[config.mk]
export PLATFORM = asap7
export DESIGN_NAME = p_unary_pipe
export DESIGN_NICKNAME = d
export VERILOG_FILES = /design/src/rtl/p_unary_pipe_pkg.sv /design/src/rtl/p_1hot_enc.sv /design/src/rtl/p_is_1hot.sv /design/src/rtl/p_unary_pipe.sv
export SDC_FILE = /design/constraint.sdc
export NUM_CORES = 1
export LEC_CHECK = 0
export ABC_AREA = 1
export BUFFER_PORTS_ARGS = -buffer_cell BUFx4_ASAP7_75t_R
export CORE_UTILIZATION = 55
export CORNER = TC
export DETAILED_ROUTE_END_ITERATION = 16
export PLACE_DENSITY = 0.77
export SLEW_MARGIN = 40
export SYNTH_ARGS = -nofsm -noshare
export SYNTH_HDL_FRONTEND = slang
export SYNTH_HIERARCHICAL = 1
export SYNTH_MINIMUM_KEEP_SIZE = 0
export SYNTH_SLANG_ARGS = --single-unit
[constraint.sdc]
# times in ps, capacitances in fF
create_clock -name i_clk -period 354 [get_ports i_clk]
set_input_delay 88.5 -clock i_clk [delete_from_list [all_inputs] [get_ports i_clk]]
set_output_delay 88.5 -clock i_clk [all_outputs]
set_load 1 [all_outputs]
[src/rtl/p_unary_pipe_pkg.sv]
// -----------------------------------------------------------------------------
// p_pkg : shared types for the p_unary_pipe slice.
//
// Holds the decoded-length width function, the result record and the
// statistics counter type. The typedefs describe the default 16-bit build.
// Modules with a different W size their own fields with len_w().
// -----------------------------------------------------------------------------
package p_pkg;

    localparam int P_W_DEFAULT     = 16;
    localparam int P_CNT_W_DEFAULT = 32;

    // Width of a binary index into a W-bit word.
    function automatic int len_w(input int w);
        return $clog2(w);
    endfunction

    localparam int P_LEN_W = len_w(P_W_DEFAULT);

    typedef logic [P_LEN_W-1:0] len_t;

    typedef struct packed {
        logic is_unary;
        logic compl;
        len_t len;
    } result_t;

    typedef logic [P_CNT_W_DEFAULT-1:0] stat_cnt_t;

endpackage

[src/rtl/p_1hot_enc.sv]
// -----------------------------------------------------------------------------
// p_1hot_enc : converts a one-hot word into the binary index of its set bit.
//
// Ports:
//   i_x    W-bit one-hot word (result is meaningless otherwise)
//   o_idx  binary index of the set bit
// -----------------------------------------------------------------------------
module p_1hot_enc
    import p_pkg::*;
#(
    parameter int W = 16
) (
    input  logic [W-1:0]         i_x,
    output logic [len_w(W)-1:0]  o_idx
);

    localparam int LEN_W = len_w(W);

    // OR of the indices of all set bits; exact for a one-hot input.
    always_comb begin
        o_idx = '0;
        for (int i = 0; i < W; i++) begin
            if (i_x[i]) begin
                o_idx = o_idx | LEN_W'(i);
            end
        end
    end

endmodule

[src/rtl/p_is_1hot.sv]
// -----------------------------------------------------------------------------
// p_is_1hot : reports whether a W-bit word has exactly one bit set.
//
// Ports:
//   i_x        W-bit word under test
//   o_is_1hot  1 when exactly one bit of i_x is set
// -----------------------------------------------------------------------------
module p_is_1hot #(
    parameter int W = 16
) (
    input  logic [W-1:0] i_x,
    output logic         o_is_1hot
);

    // Clearing the lowest set bit leaves zero only for a power of two.
    assign o_is_1hot = (i_x != '0) && ((i_x & (i_x - W'(1))) == '0);

endmodule

[src/rtl/p_unary_pipe.sv]
// -----------------------------------------------------------------------------
// p_unary_pipe : two-stage streaming unary/thermometer admission check.
//
// Each accepted word is classified as a unary code (0..01..1), optionally in
// complimented form (1..10..0), and its run length is decoded to binary.
// Results appear two cycles after acceptance; a combinational ready chain
// gives one word per cycle with no bubbles.
//
// Ports:
//   i_clk, i_arst            clock, asynchronous active-high reset
//   i_in_vld / o_in_rdy      input handshake
//   i_in_x                   W-bit input word
//   i_cfg_compl_en           admit complimented form for this word
//   o_out_vld / i_out_rdy    output handshake
//   o_out_is_unary           word is a valid unary code
//   o_out_compl              word was admitted in complimented form
//   o_out_len                decoded run length
//
// Optional feature (macro P_UNARY_PIPE_STATS_EN):
//   i_stat_clr               synchronous clear of the counters
//   o_stat_admit             saturating count of admitted results retired
//   o_stat_reject            saturating count of rejected results retired
// -----------------------------------------------------------------------------
module p_unary_pipe
    import p_pkg::*;
#(
    parameter int W                     = P_W_DEFAULT,
    parameter bit P_ADMIT_COMPLIMENT_EN = 1'b1,
    parameter int CNT_W                 = $bits(stat_cnt_t)
) (
    input  logic                 i_clk,
    input  logic                 i_arst,
    input  logic                 i_in_vld,
    output logic                 o_in_rdy,
    input  logic [W-1:0]         i_in_x,
    input  logic                 i_cfg_compl_en,
    output logic                 o_out_vld,
    input  logic                 i_out_rdy,
    output logic                 o_out_is_unary,
    output logic                 o_out_compl,
    output logic [len_w(W)-1:0]  o_out_len
`ifdef P_UNARY_PIPE_STATS_EN
    ,
    input  logic                 i_stat_clr,
    output logic [CNT_W-1:0]     o_stat_admit,
    output logic [CNT_W-1:0]     o_stat_reject
`endif
);

    localparam int LEN_W = len_w(W);

    if (W < 2 || CNT_W < 1) begin : g_bad_param
        $error("p_unary_pipe: W must be >= 2 and CNT_W >= 1");
    end

    logic             s1_adv, s2_adv;
    logic             admit_compl, compl_sel;
    logic [W-1:0]     x_n;
    logic             vld_p1, compl_sel_p1, msb_bad_p1;
    logic [W-1:0]     y_p1;
    logic             y_1hot, is_unary;
    logic [LEN_W-1:0] y_idx;
    logic             vld_p2, is_unary_p2, compl_p2;
    logic [LEN_W-1:0] len_p2;

    assign s2_adv   = ~vld_p2 | i_out_rdy;
    assign s1_adv   = ~vld_p1 | s2_adv;
    assign o_in_rdy = s1_adv;

    // A complimented word is folded back to normal form so one +1/one-hot
    // test covers both: 0..01..1 + 1 is a single bit.
    assign admit_compl = P_ADMIT_COMPLIMENT_EN & i_cfg_compl_en;
    assign compl_sel   = admit_compl & i_in_x[W-1];
    assign x_n         = compl_sel ? ~i_in_x : i_in_x;

    // ---- Stage 1: fold and increment --------------------------------------
    always_ff @(posedge i_clk or posedge i_arst) begin
        if (i_arst) begin
            vld_p1       <= 1'b0;
            compl_sel_p1 <= 1'b0;
            msb_bad_p1   <= 1'b0;
            y_p1         <= '0;
        end else if (s1_adv) begin
            vld_p1 <= i_in_vld;
            if (i_in_vld) begin
                compl_sel_p1 <= compl_sel;
                // A set MSB is only legal when complimented form is admitted;
                // this also rejects all-ones whose +1 wraps to zero.
                msb_bad_p1   <= i_in_x[W-1] & ~admit_compl;
                y_p1         <= x_n + W'(1);
            end
        end
    end

    p_is_1hot #(.W(W)) u_is_1hot (
        .i_x       (y_p1),
        .o_is_1hot (y_1hot)
    );

    p_1hot_enc #(.W(W)) u_1hot_enc (
        .i_x   (y_p1),
        .o_idx (y_idx)
    );

    assign is_unary = y_1hot & ~msb_bad_p1;

    // ---- Stage 2: classify and decode, held while the consumer stalls ------
    always_ff @(posedge i_clk or posedge i_arst) begin
        if (i_arst) begin
            vld_p2      <= 1'b0;
            is_unary_p2 <= 1'b0;
            compl_p2    <= 1'b0;
            len_p2      <= '0;
        end else if (s2_adv) begin
            vld_p2 <= vld_p1;
            if (vld_p1) begin
                is_unary_p2 <= is_unary;
                compl_p2    <= compl_sel_p1 & is_unary;
                len_p2      <= is_unary ? y_idx : '0;
            end
        end
    end

    assign o_out_vld      = vld_p2;
    assign o_out_is_unary = is_unary_p2;
    assign o_out_compl    = compl_p2;
    assign o_out_len      = len_p2;

`ifdef P_UNARY_PIPE_STATS_EN
    logic [CNT_W-1:0] admit_cnt, reject_cnt;
    logic             out_hs;

    function automatic logic [CNT_W-1:0] sat_inc(input logic [CNT_W-1:0] c);
        return (&c) ? c : c + CNT_W'(1);
    endfunction

    assign out_hs = vld_p2 & i_out_rdy;

    // ---- Statistics: counted on output retirement --------------------------
    always_ff @(posedge i_clk or posedge i_arst) begin
        if (i_arst) begin
            admit_cnt  <= '0;
            reject_cnt <= '0;
        end else if (i_stat_clr) begin
            admit_cnt  <= '0;
            reject_cnt <= '0;
        end else if (out_hs) begin
            if (is_unary_p2) begin
                admit_cnt <= sat_inc(admit_cnt);
            end else begin
                reject_cnt <= sat_inc(reject_cnt);
            end
        end
    end

    assign o_stat_admit  = admit_cnt;
    assign o_stat_reject = reject_cnt;
`endif

endmodule

==> run metrics, run 1 <==
GR Overflow Total 0; Max Slew Vio Count 0; clk buf depth 2; Rows 31; Chip Height approximately 10 µm; hold buffer count at cts 0; Max transition margin 65.8%; Hold Fails Final Rpt 0; Cell variety after synth 30; Setup Skew around 6.1 ps; Clock Pin Slew Worst Setup and Hold Paths 46 ps; Netlist Area Pre-Place 39.6 µm²; CTS Buf Count 3; Crit Path Max Fanout 6; Synth Flop Type DFFASRHQNx1; fin nets a little under 400; Max Cap Violations 0; Residual DRC 0; Final GP Congestion about 0.52; critical path launch point type register; post-synthesis sequential area ratio around a quarter; ys async rst share 100%; commonest non-fill, non-tap cells in the layout 52 x NOR2x1, 44 x NAND2x1, 43 x INVx1; Placed Area 45.0 µm²; Initial Utilization a little under three fifths; Setup crit end kind register; vias in the first global route 2342; FILL cells approximately 440; worst hold path type in2reg; setup violators final 0; 1st-pass router iterations 3; CTS-repair resized insts 0; storage element area 9.86 µm²; Starting DRT DRC Count 9; leakage power 29.9 nW; die extent in x between 10 and 15 µm; vias per cell about 5.5; setup repair bufs after CTS 0; Worst-Margin Slew ~110 ps; share of post-route cells with drive strength above 1 30.2%; multi-input combinational cell area 26.7 µm²; H-tree Lvls 1; status finished, final reports clean; setup TNS 0 ps; Clock Tree Root BUFx2; antenna-violating nets left 0; via count 2362; CTS tree done; FMAX 3050 MHz; final period utilization between 90% and 100%; Post-DP HPWL approximately 520 µm; RSZ-0062 raised after global routing false; Yosys warnings 34; Arrival @ worst endpoint between 300 and 400 ps; diodes inserted 0; die area approximately 110 µm²; Final min period roughly 330 ps; Buffers on Ports 28; total I/O pin count 29; Final Total Pwr ~0.28 mW; worst skew pair latency between 50 and 60 ps; Layout area overhead 14.3%; Avg Cell Area, Syn roughly 0.13 µm²; power density over the cells 6090 mW/mm²; Mapped Cells a little over 300; # clock sinks 26; Setup CP Type reg2reg; Yosys reg bits 26; commonest non-fill, non-tap cell in the layout NOR2x1; fin area ~45 µm²; pin count of the biggest net entering global routing 27; gr usage total a little over 7%; Avg WL per Cell roughly 1.3 µm; Max VDD drop around 1.5 mV; drt total wl 573 µm; first-pass GRT wire length slightly above 1 mm; core area 70.5 µm²; Worst EP required around 400 ps
## layer usage
metal  vias to the layer above  global-route usage, %  wire length, µm
M7                           -                      0                0
M6                           0                      0                0
M5                           0                   1.61               13
M4                          16                  0.808               28
M3                          72                   15.4              310
M2                        1265                   16.1              220
M1                        1009                      -                -
## worst max-delay path, cell delays in order, from the launching register on
cell	delay, ps
DFFASRHQNx1	74
INVx1	34
NOR2x2	26
NAND2x2	24
NOR2x2	21
NAND2x2	19
INVx4	10
NAND2x2	11
NAND3x1	16
NOR2x2	11
AND3x1	36
AO22x1	28
## logic make-up after synthesis
family | after synthesis | share of synthesized area (%)
AO/OA/AOI/OAI | 46 | 12.8
XOR/XNOR | 31 | 13.0
buffers and inverters | 51 | 7.65
flip-flops | 26 | 24.9
other | 1 | 0.110
AND/OR/NAND/NOR | 155 | 41.6
## sequential cells by signal, indices dropped and copies added, names as in the netlist
signal,flops
o_out_is_unary,1
msb_bad_p1,1
vld_p1,1
o_out_len,4
o_out_vld,1
o_out_compl,1
compl_sel_p1,1
y_p1,16
## synthesized netlist by cell type, drive strengths merged (5+ instances only)
master | n | area [µm²]
NOR2 | 67 | 6.74
NAND2 | 64 | 6.77
INV | 45 | 2.01
DFFASRHQN | 26 | 9.86
XOR2 | 20 | 3.30
OAI21 | 17 | 1.98
AO21 | 13 | 1.17
AND2 | 11 | 1.14
XNOR2 | 11 | 1.84
AOI21 | 10 | 1.17
BUF | 6 | 1.02
AO22 | 5 | 0.656
NOR3 | 5 | 0.802
## power by group
group	internal (mW)	switching [mW]	total (mW)
sequential	0.0776	0.00569	0.0833
combinational	0.0589	0.0974	0.156
clock	0.0101	0.0264	0.0365
## stage by stage
stage                     instances  setup slack, ps  hold WS [ps]  util, %
after floorplan                 335             53.8          54.8        -
final                           429             26.3          43.8     64.3
after CTS                       429             29.3          44.2     64.3
after global placement          425             23.4          56.8     63.8
after global routing            429             13.6          41.5     64.3
after detailed placement        425             20.4          57.6     63.9
## final cells by class
| type | instances | area share (%) |
|---|---|---|
| Clock inverter | 1 | 0.161 |
| Tie cell | 26 | 2.51 |
| Multi-Input combinational cell | 232 | 58.9 |
| Inverter | 45 | 4.47 |
| Sequential cell | 26 | 21.8 |
| Clock buffer | 3 | 0.483 |
| Tap cell | 62 | 3.99 |
| Timing Repair Buffer | 34 | 7.72 |
## worst paths after layout
path | startpoint | end | slack (ps) | depth (start not counted)
max in group asynchronous | i_arst | y_p1[10] | 264 | 2
hold reg to reg | y_p1[4] | y_p1[4] | 55 | 1
hold / removal | i_out_rdy | o_out_vld | 44 | 2
setup / recovery | y_p1[3] | o_out_compl | 26 | 11
setup reg to reg | y_p1[3] | o_out_compl | 26 | 11
min in group asynchronous | i_arst | o_out_vld | 58 | 2
No activity file was read; power rests on OpenSTA's default activity.
==> run 2: changes to the inputs <==
--- a/config.mk
+++ b/config.mk
@@ -6,7 +6,8 @@
 export NUM_CORES = 1
 export LEC_CHECK = 0
 export ABC_AREA = 1
-export BUFFER_PORTS_ARGS = -buffer_cell BUFx4_ASAP7_75t_R
+export BUFFER_PORTS_ARGS = -buffer_cell BUFx2_ASAP7_75t_R
+export CORE_MARGIN = 2
 export CORE_UTILIZATION = 55
 export CORNER = TC
 export DETAILED_ROUTE_END_ITERATION = 16
==> run 2 against run 1 <==
Worst setup slack improved by 3.5 ps. Clock skew decreased by 0.55 ps. Global-route usage decreased by 1.9 points. Sequential cell count unchanged. Largest cell class unchanged.
==> run metrics, run 2 (synthesized netlist as in run 1, its figures left out) <==
core area 68.2 µm² (was 70.5 µm²); hold buffer count at cts 0 (unchanged); die extent in x 12.5 µm (was 10.5 µm); FMAX 3090 MHz (was 3050 MHz); H-tree Lvls 1 (unchanged); Max Slew Vio Count 0 (unchanged); share of power burned in registers 30.4% (was 30.2%); Final GP Congestion 0.518 (was 0.525); power density over the cells 6170 mW/mm² (was 6090 mW/mm²); Max VDD drop 1.68 mV (was 1.48 mV); Rows 30 (was 31); Residual DRC 0 (unchanged); Final min period 324 ps (was 328 ps); via count 2361 (was 2362); critical path's slowest cell DFFASRHQNx1 (unchanged); Arrival @ worst endpoint 365 ps (was 366 ps); CTS tree done (unchanged); # clock sinks 26 (unchanged); setup TNS 0 ps (unchanged); Worst EP required 395 ps (was 392 ps); Logic pwr share 56.2% (was 56.6%); Clock Pin Slew Worst Setup and Hold Paths 46 ps (about the same); vias in the first global route 2330 (was 2342); CP Cell Sequence INVx1 > NOR2x2 > NAND2x2 > NOR2x2 > NAND2x2 > INVx4 > NAND2x2 > NAND3x1 > NOR2x2 > AND3x1 > AO22x1 (unchanged); Hold Fails Final Rpt 0 (unchanged); number of flip-flops in the largest register 16 (unchanged); RSZ-0062 raised after global routing false (unchanged); max incr delay on CP 74 ps (about the same); GR Overflow Total 0 (unchanged); first-pass GRT wire length 1.07 mm (was 1.03 mm); Final Total Pwr 0.274 mW (was 0.276 mW); CTS Buf Count 3 (unchanged); pre-CTS WS 21.6 ps (was 20.4 ps); setup violators final 0 (unchanged); Max transition margin 65.7% (was 65.8%); Net Sw Frac 47.5% (was 46.9%); M4 wire len 34 µm (was 28 µm); Starting DRT DRC Count 40 (was 9); Crit Path Max Fanout 6 (unchanged); critical path launch point type register (unchanged); Max Cap Violations 0 (unchanged); clk buf depth 2 (unchanged); Post-DP HPWL 548 µm (was 521 µm); Initial Utilization 58.1% (was 56.2%); crit-path leading delay family simple AND/OR/NAND/NOR gates (unchanged); Worst Setup SP y_p1[3] (unchanged); Int Pwr 0.144 mW (was 0.147 mW); total I/O pin count 29 (unchanged); fin nets 389 (unchanged); status finished, final reports clean (unchanged); Buffers on Ports 28 (unchanged); Final Non-Filler Cells 427 (was 429); Avg WL per Cell 1.42 µm (was 1.34 µm); fin worst setup slack 29.9 ps (was 26.3 ps); commonest non-fill, non-tap cells in the layout 52 x NOR2x1, 44 x NAND2x1, 43 x INVx1 (unchanged); pin count of the biggest net entering global routing 27 (unchanged); CTS-repair resized insts 0 (unchanged); Clock Tree Root BUFx2 (unchanged); die area 156 µm² (was 110 µm²); M2 WL 238 µm (was 220 µm); vias per cell 5.53 (was 5.51); Layout area overhead 12.0% (was 14.3%); share of post-route cells with drive strength above 1 30.2% (unchanged); diodes inserted 0 (unchanged); worst skew pair latency 52 ps (about the same); Clk pwr share 13.4% (was 13.2%); largest reg by FF count y_p1 (unchanged); hold_sp i_out_rdy (unchanged); gr usage total 5.17% (was 7.04%); Setup crit end kind register (unchanged); drt total wl 605 µm (was 573 µm); Placed Cells 423 (was 425); Setup Skew 5.50 ps (was 6.06 ps); Reg-to-Reg Start y_p1[3] (unchanged); Worst-Margin Slew 110 ps (was 109 ps); antenna-violating nets left 0 (unchanged); Min Hold Slack 39.4 ps (was 43.8 ps); M3 WL post-DR 312 µm (was 310 µm); Setup CP Type reg2reg (unchanged); worst hold path type in2reg (unchanged); Chip Height 12.5 µm (was 10.5 µm); final period utilization 91.6% (was 92.6%); commonest non-fill, non-tap cell in the layout NOR2x1 (unchanged); 1st-pass router iterations 2 (was 3); setup repair bufs after CTS 0 (unchanged); switching power 0.130 mW (was 0.129 mW); leakage power 28.0 nW (was 29.9 nW); buffers plus inverters on the worst setup path 2 (unchanged)
## run 2: metrics by stage
stage,cell area (µm²),utilization [%]
after floorplan,40.7,-
after CTS,44.4,65.0
after global routing,44.4,65.0
final,44.4,65.0
after global placement,44.1,64.6
after detailed placement,44.1,64.6
## run 2: power groups by stage
stage / clock network (mW) / logic, mW / registers, mW
2_1_floorplan: 0 / 0.138 / 0.0851
6_report: 0.0367 / 0.154 / 0.0832
3_5_place_dp: 0 / 0.155 / 0.0857
3_3_place_gp: 0 / 0.153 / 0.0857
5_1_grt: 0.0391 / 0.162 / 0.0838
4_1_cts: 0.0371 / 0.155 / 0.0833
## run 2: metal layers
layer / vias to the layer above / global-route usage, % / share of wire, %
M7: - / 0 / 0
M6: 0 / 0 / 0
M5: 0 / 1.25 / 3.1
M4: 14 / 1.15 / 5.6
M3: 64 / 10.9 / 52
M2: 1276 / 11.5 / 39
M1: 1007 / - / -
## run 2: cell type report
class / count / area [µm²]
clock buffers: 3 / 0.219
clock inverters: 1 / 0.0729
fillers: 423 / 23.9
inverters: 45 / 2.03
multi-input cells: 232 / 26.7
flip-flops and latches: 26 / 9.86
well taps: 60 / 1.75
tie cells: 26 / 1.14
repair buffers: 34 / 2.62
## run 2: worst paths after layout
kind / end / slack (ps) / cells after the start
setup / recovery: o_out_len[1] / 30 / 11
hold / removal: o_out_vld / 39 / 2
setup reg to reg: o_out_len[1] / 30 / 11
hold reg to reg: y_p1[4] / 55 / 1
max in group asynchronous: y_p1[13] / 271 / 2
min in group asynchronous: o_out_len[0] / 51 / 2
## run 2: worst reg2reg max path, delay by kind of cell, from the launching register on
family | cells | stage delay (ps)
compound gates | 1 | 26
buf+inv | 2 | 45
simple gates | 8 | 168
flops | 1 | 74
==> run 3: changes to the inputs <==
--- a/config.mk
+++ b/config.mk
@@ -5,14 +5,13 @@
 export SDC_FILE = /design/constraint.sdc
 export NUM_CORES = 1
 export LEC_CHECK = 0
-export ABC_AREA = 1
 export BUFFER_PORTS_ARGS = -buffer_cell BUFx2_ASAP7_75t_R
 export CORE_MARGIN = 2
 export CORE_UTILIZATION = 55
 export CORNER = TC
 export DETAILED_ROUTE_END_ITERATION = 16
-export PLACE_DENSITY = 0.77
-export SLEW_MARGIN = 40
+export PLACE_DENSITY = 0.78
+export SLEW_MARGIN = 20
 export SYNTH_ARGS = -nofsm -noshare
 export SYNTH_HDL_FRONTEND = slang
 export SYNTH_HIERARCHICAL = 1
==> constraint.sdc (replaced) <==
# times in ps, capacitances in fF
create_clock -name i_clk -period 400 [get_ports i_clk]
set_input_delay 100 -clock i_clk [delete_from_list [all_inputs] [get_ports i_clk]]
set_output_delay 100 -clock i_clk [all_outputs]
set_load 1 [all_outputs]
==> run 3 against run 2 <==
Wire length is 6.9% lower. Total power is 32% lower. Core utilization is 3.1 points higher. Sequential power is 12% lower. Largest cell class unchanged. Sequential cell count stayed put. Cell area is 21% lower. Synthesized cell count is 25% lower.
==> run metrics, run 3 <==
die extent in x 11.4 µm (was 12.5 µm); fin util 68.1% (was 65.0%); CTS tree done (unchanged); Final GP Congestion 0.548 (was 0.518); Setup crit end kind register (unchanged); Layout area overhead 15.1% (was 12.0%); clk buf depth 2 (unchanged); Netlist Area Pre-Place 30.5 µm² (was 39.6 µm²); Yosys reg bits 26 (unchanged); worst hold path type in2reg (unchanged); post-synth top area share 32.3% (was 24.9%); count leader, synth INVx1 (was NOR2x1); Clock Tree Root BUFx2 (unchanged); Placed Cells 332 (was 423); Placed Area 34.8 µm² (was 44.1 µm²); CTS-repair resized insts 0 (unchanged); Crit Path Max Fanout 6 (unchanged); ys async rst share 100% (unchanged); pin count of the biggest net entering global routing 27 (unchanged); setup TNS 0 ps (unchanged); H-tree Lvls 1 (unchanged); Worst EP required 451 ps (was 395 ps); number of flip-flops in the largest register 16 (unchanged); antenna-violating nets left 0 (unchanged); fin nets 306 (was 389); # clock sinks 26 (unchanged); 1st-pass router iterations 3 (was 2); Final Non-Filler Cells 336 (was 427); FMAX 2940 MHz (was 3090 MHz); commonest non-fill, non-tap cells in the layout 39 x INVx1, 31 x BUFx2, 26 x DFFASRHQNx1, 26 x TIEHIx1 (was 52 x NOR2x1, 44 x NAND2x1, 43 x INVx1); synth cell count leaders 39 x INVx1, 26 x DFFASRHQNx1, 19 x AO21x1, 19 x XNOR2x2, 15 x AND2x2 (was 52 x NOR2x1, 44 x INVx1, 44 x NAND2x1); vias per cell 6.90 (was 5.53); Arrival @ worst endpoint 391 ps (was 365 ps); via count 2319 (was 2361); area leader, netlist DFFASRHQNx1 (unchanged); Worst-Margin Slew 221 ps (was 110 ps); Residual DRC 0 (unchanged); Buffers on Ports 28 (unchanged); total I/O pin count 29 (unchanged); power density over the cells 5300 mW/mm² (was 6170 mW/mm²); Avg Cell Area, Syn 0.132 µm² (was 0.128 µm²); Setup CP Type reg2reg (unchanged); Synth Flop Type DFFASRHQNx1 (unchanged); Max Slew Vio Count 0 (unchanged); Chip Height 11.4 µm (was 12.5 µm); post-synthesis sequential area ratio 32.3% (was 24.9%); Max VDD drop 1.45 mV (was 1.68 mV); leakage power 22.4 nW (was 28.0 nW); Cell variety after synth 39 (was 30); worst skew pair latency 52 ps (about the same); Post-DP HPWL 467 µm (was 548 µm); drt total wl 563 µm (was 605 µm); fin area 35.1 µm² (was 44.4 µm²); Starting DRT DRC Count 58 (was 40); diodes inserted 0 (unchanged); Hold Fails Final Rpt 0 (unchanged); Max Cap Violations 0 (unchanged); Rows 26 (was 30); storage element area 9.86 µm² (unchanged); hold buffer count at cts 0 (unchanged); share of post-route cells with drive strength above 1 32.0% (was 30.2%); first-pass GRT wire length 934 µm (was 1.07 mm); hold_sp i_out_rdy (unchanged); Worst Setup SP y_p1[3] (unchanged); Final min period 340 ps (was 324 ps); Max transition margin 31.0% (was 65.7%); Setup Skew 6.33 ps (was 5.50 ps); Reg-to-Reg Start y_p1[3] (unchanged); Mapped Cells 231 (was 310); setup violators final 0 (unchanged); multi-input combinational cell area 18.4 µm² (was 26.7 µm²); most used cell, CP OR4x1; status finished, final reports clean (unchanged); FILL cells 307 (was 423); Final Total Pwr 0.186 mW (was 0.274 mW); max incr delay on CP 62 ps (was 74 ps); Initial Utilization 59.2% (was 58.1%); critical path launch point type register (unchanged); die area 131 µm² (was 156 µm²); Clock Pin Slew Worst Setup and Hold Paths 46 ps (about the same); RSZ-0062 raised after global routing false (unchanged); critical path's slowest cell DFFASRHQNx1 (unchanged); largest reg by FF count y_p1 (unchanged); gr usage total 5.09% (was 5.17%); vias in the first global route 2049 (was 2330); final period utilization 84.9% (was 91.6%); commonest non-fill, non-tap cell in the layout INVx1 (was NOR2x1); CTS Buf Count 3 (unchanged); GR Overflow Total 0 (unchanged); setup repair bufs after CTS 0 (unchanged); Synth area leaders DFFASRHQNx1 32%, XNOR2x2 10%, INVx1 5.6% (was DFFASRHQNx1 25%, NOR2x1 11%, NAND2x1 9.7%); core area 51.6 µm² (was 68.2 µm²); Avg WL per Cell 1.68 µm (was 1.42 µm); Yosys warnings 34 (unchanged); CP Cell Sequence INVx1 > OR4x2 > OR4x1 > OR4x1 > AND4x1 > AND2x4 > NAND2x1 > NOR2x1 > AO22x1 (was INVx1 > NOR2x2 > NAND2x2 > NOR2x2 > NAND2x2 > INVx4 > NAND2x2 > NAND3x1 > NOR2x2 > AND3x1 > AO22x1)
## run 3: changes by cell type in the layout (fill, tap and decap cells not counted), moves of 13 or more
cell / previous run / this run
NAND2x2: 20 / 1
OAI21x1: 17 / 4
NAND2x1: 44 / 8
XNOR2x2: 6 / 19
NOR2x1: 52 / 9
XOR2x2: 14 / 1
NOR2x2: 15 / 0
OR4x1: 0 / 13
## run 3: worst max-delay path: cells and delay by family, from the launching register on
kind	cells	cell delay [ps]
simple gates	7	221
flops	1	62
buf+inv	1	23
compound gates	1	34
## run 3: per-stage QoR
step / worst slack (ps) / hold WS [ps]
after detailed placement: 51.3 / 59.7
after global routing: 52.4 / 50.2
after floorplan: 81.0 / 56.6
final: 60.3 / 52.0
after CTS: 62.0 / 51.5
after global placement: 53.1 / 59.1
## run 3: worst paths after layout
check                           depth (start not counted)             end  slack (ps)
worst max register to register                          9     o_out_compl          60
min in group asynchronous                               2  o_out_is_unary          91
worst min-delay path                                    2       o_out_vld          52
worst min register to register                          1       o_out_vld          58
max in group asynchronous                               2         y_p1[2]         263
worst max-delay path                                    9     o_out_compl          60
## run 3: final cells by class
cell class,instances,area share (%)
multi-input cells,159,52.4
repair buffers,30,6.31
well taps,52,4.32
flip-flops and latches,26,28.1
clock inverters,1,0.208
tie cells,26,3.24
clock buffers,3,0.623
inverters,39,4.86
## run 3: cell families (layout without fill, tap and decap cells)
| logic type | after synthesis | after routing | synth area share [%] |
|---|---|---|---|
| AO/OA/AOI/OAI | 54 | 54 | 22.0 |
| XOR/XNOR | 20 | 20 | 10.5 |
| adder cells (fa/ha/maj) | 4 | 4 | 1.77 |
| buffers and inverters | 45 | 73 | 7.27 |
| flip-flops | 26 | 26 | 32.3 |
| other | 1 | 26 | 0.143 |
| AND/OR/NAND/NOR | 81 | 81 | 26.0 |
## run 3: layer usage
layer | wire [µm] | part of all wire [%] | track usage (%)
M5 | 24 | 4.3 | 2.08
M3 | 264 | 47 | 9.85
M2 | 221 | 39 | 11.5
M6 | 0 | 0 | 0
M7 | 0 | 0 | 0
M4 | 52 | 9.2 | 1.28
## run 3: report_power, final
part / switching, mW / internal [mW] / total (mW)
sequential: 0.00342 / 0.0700 / 0.0734
combinational: 0.0436 / 0.0367 / 0.0803
clock: 0.0234 / 0.00889 / 0.0323
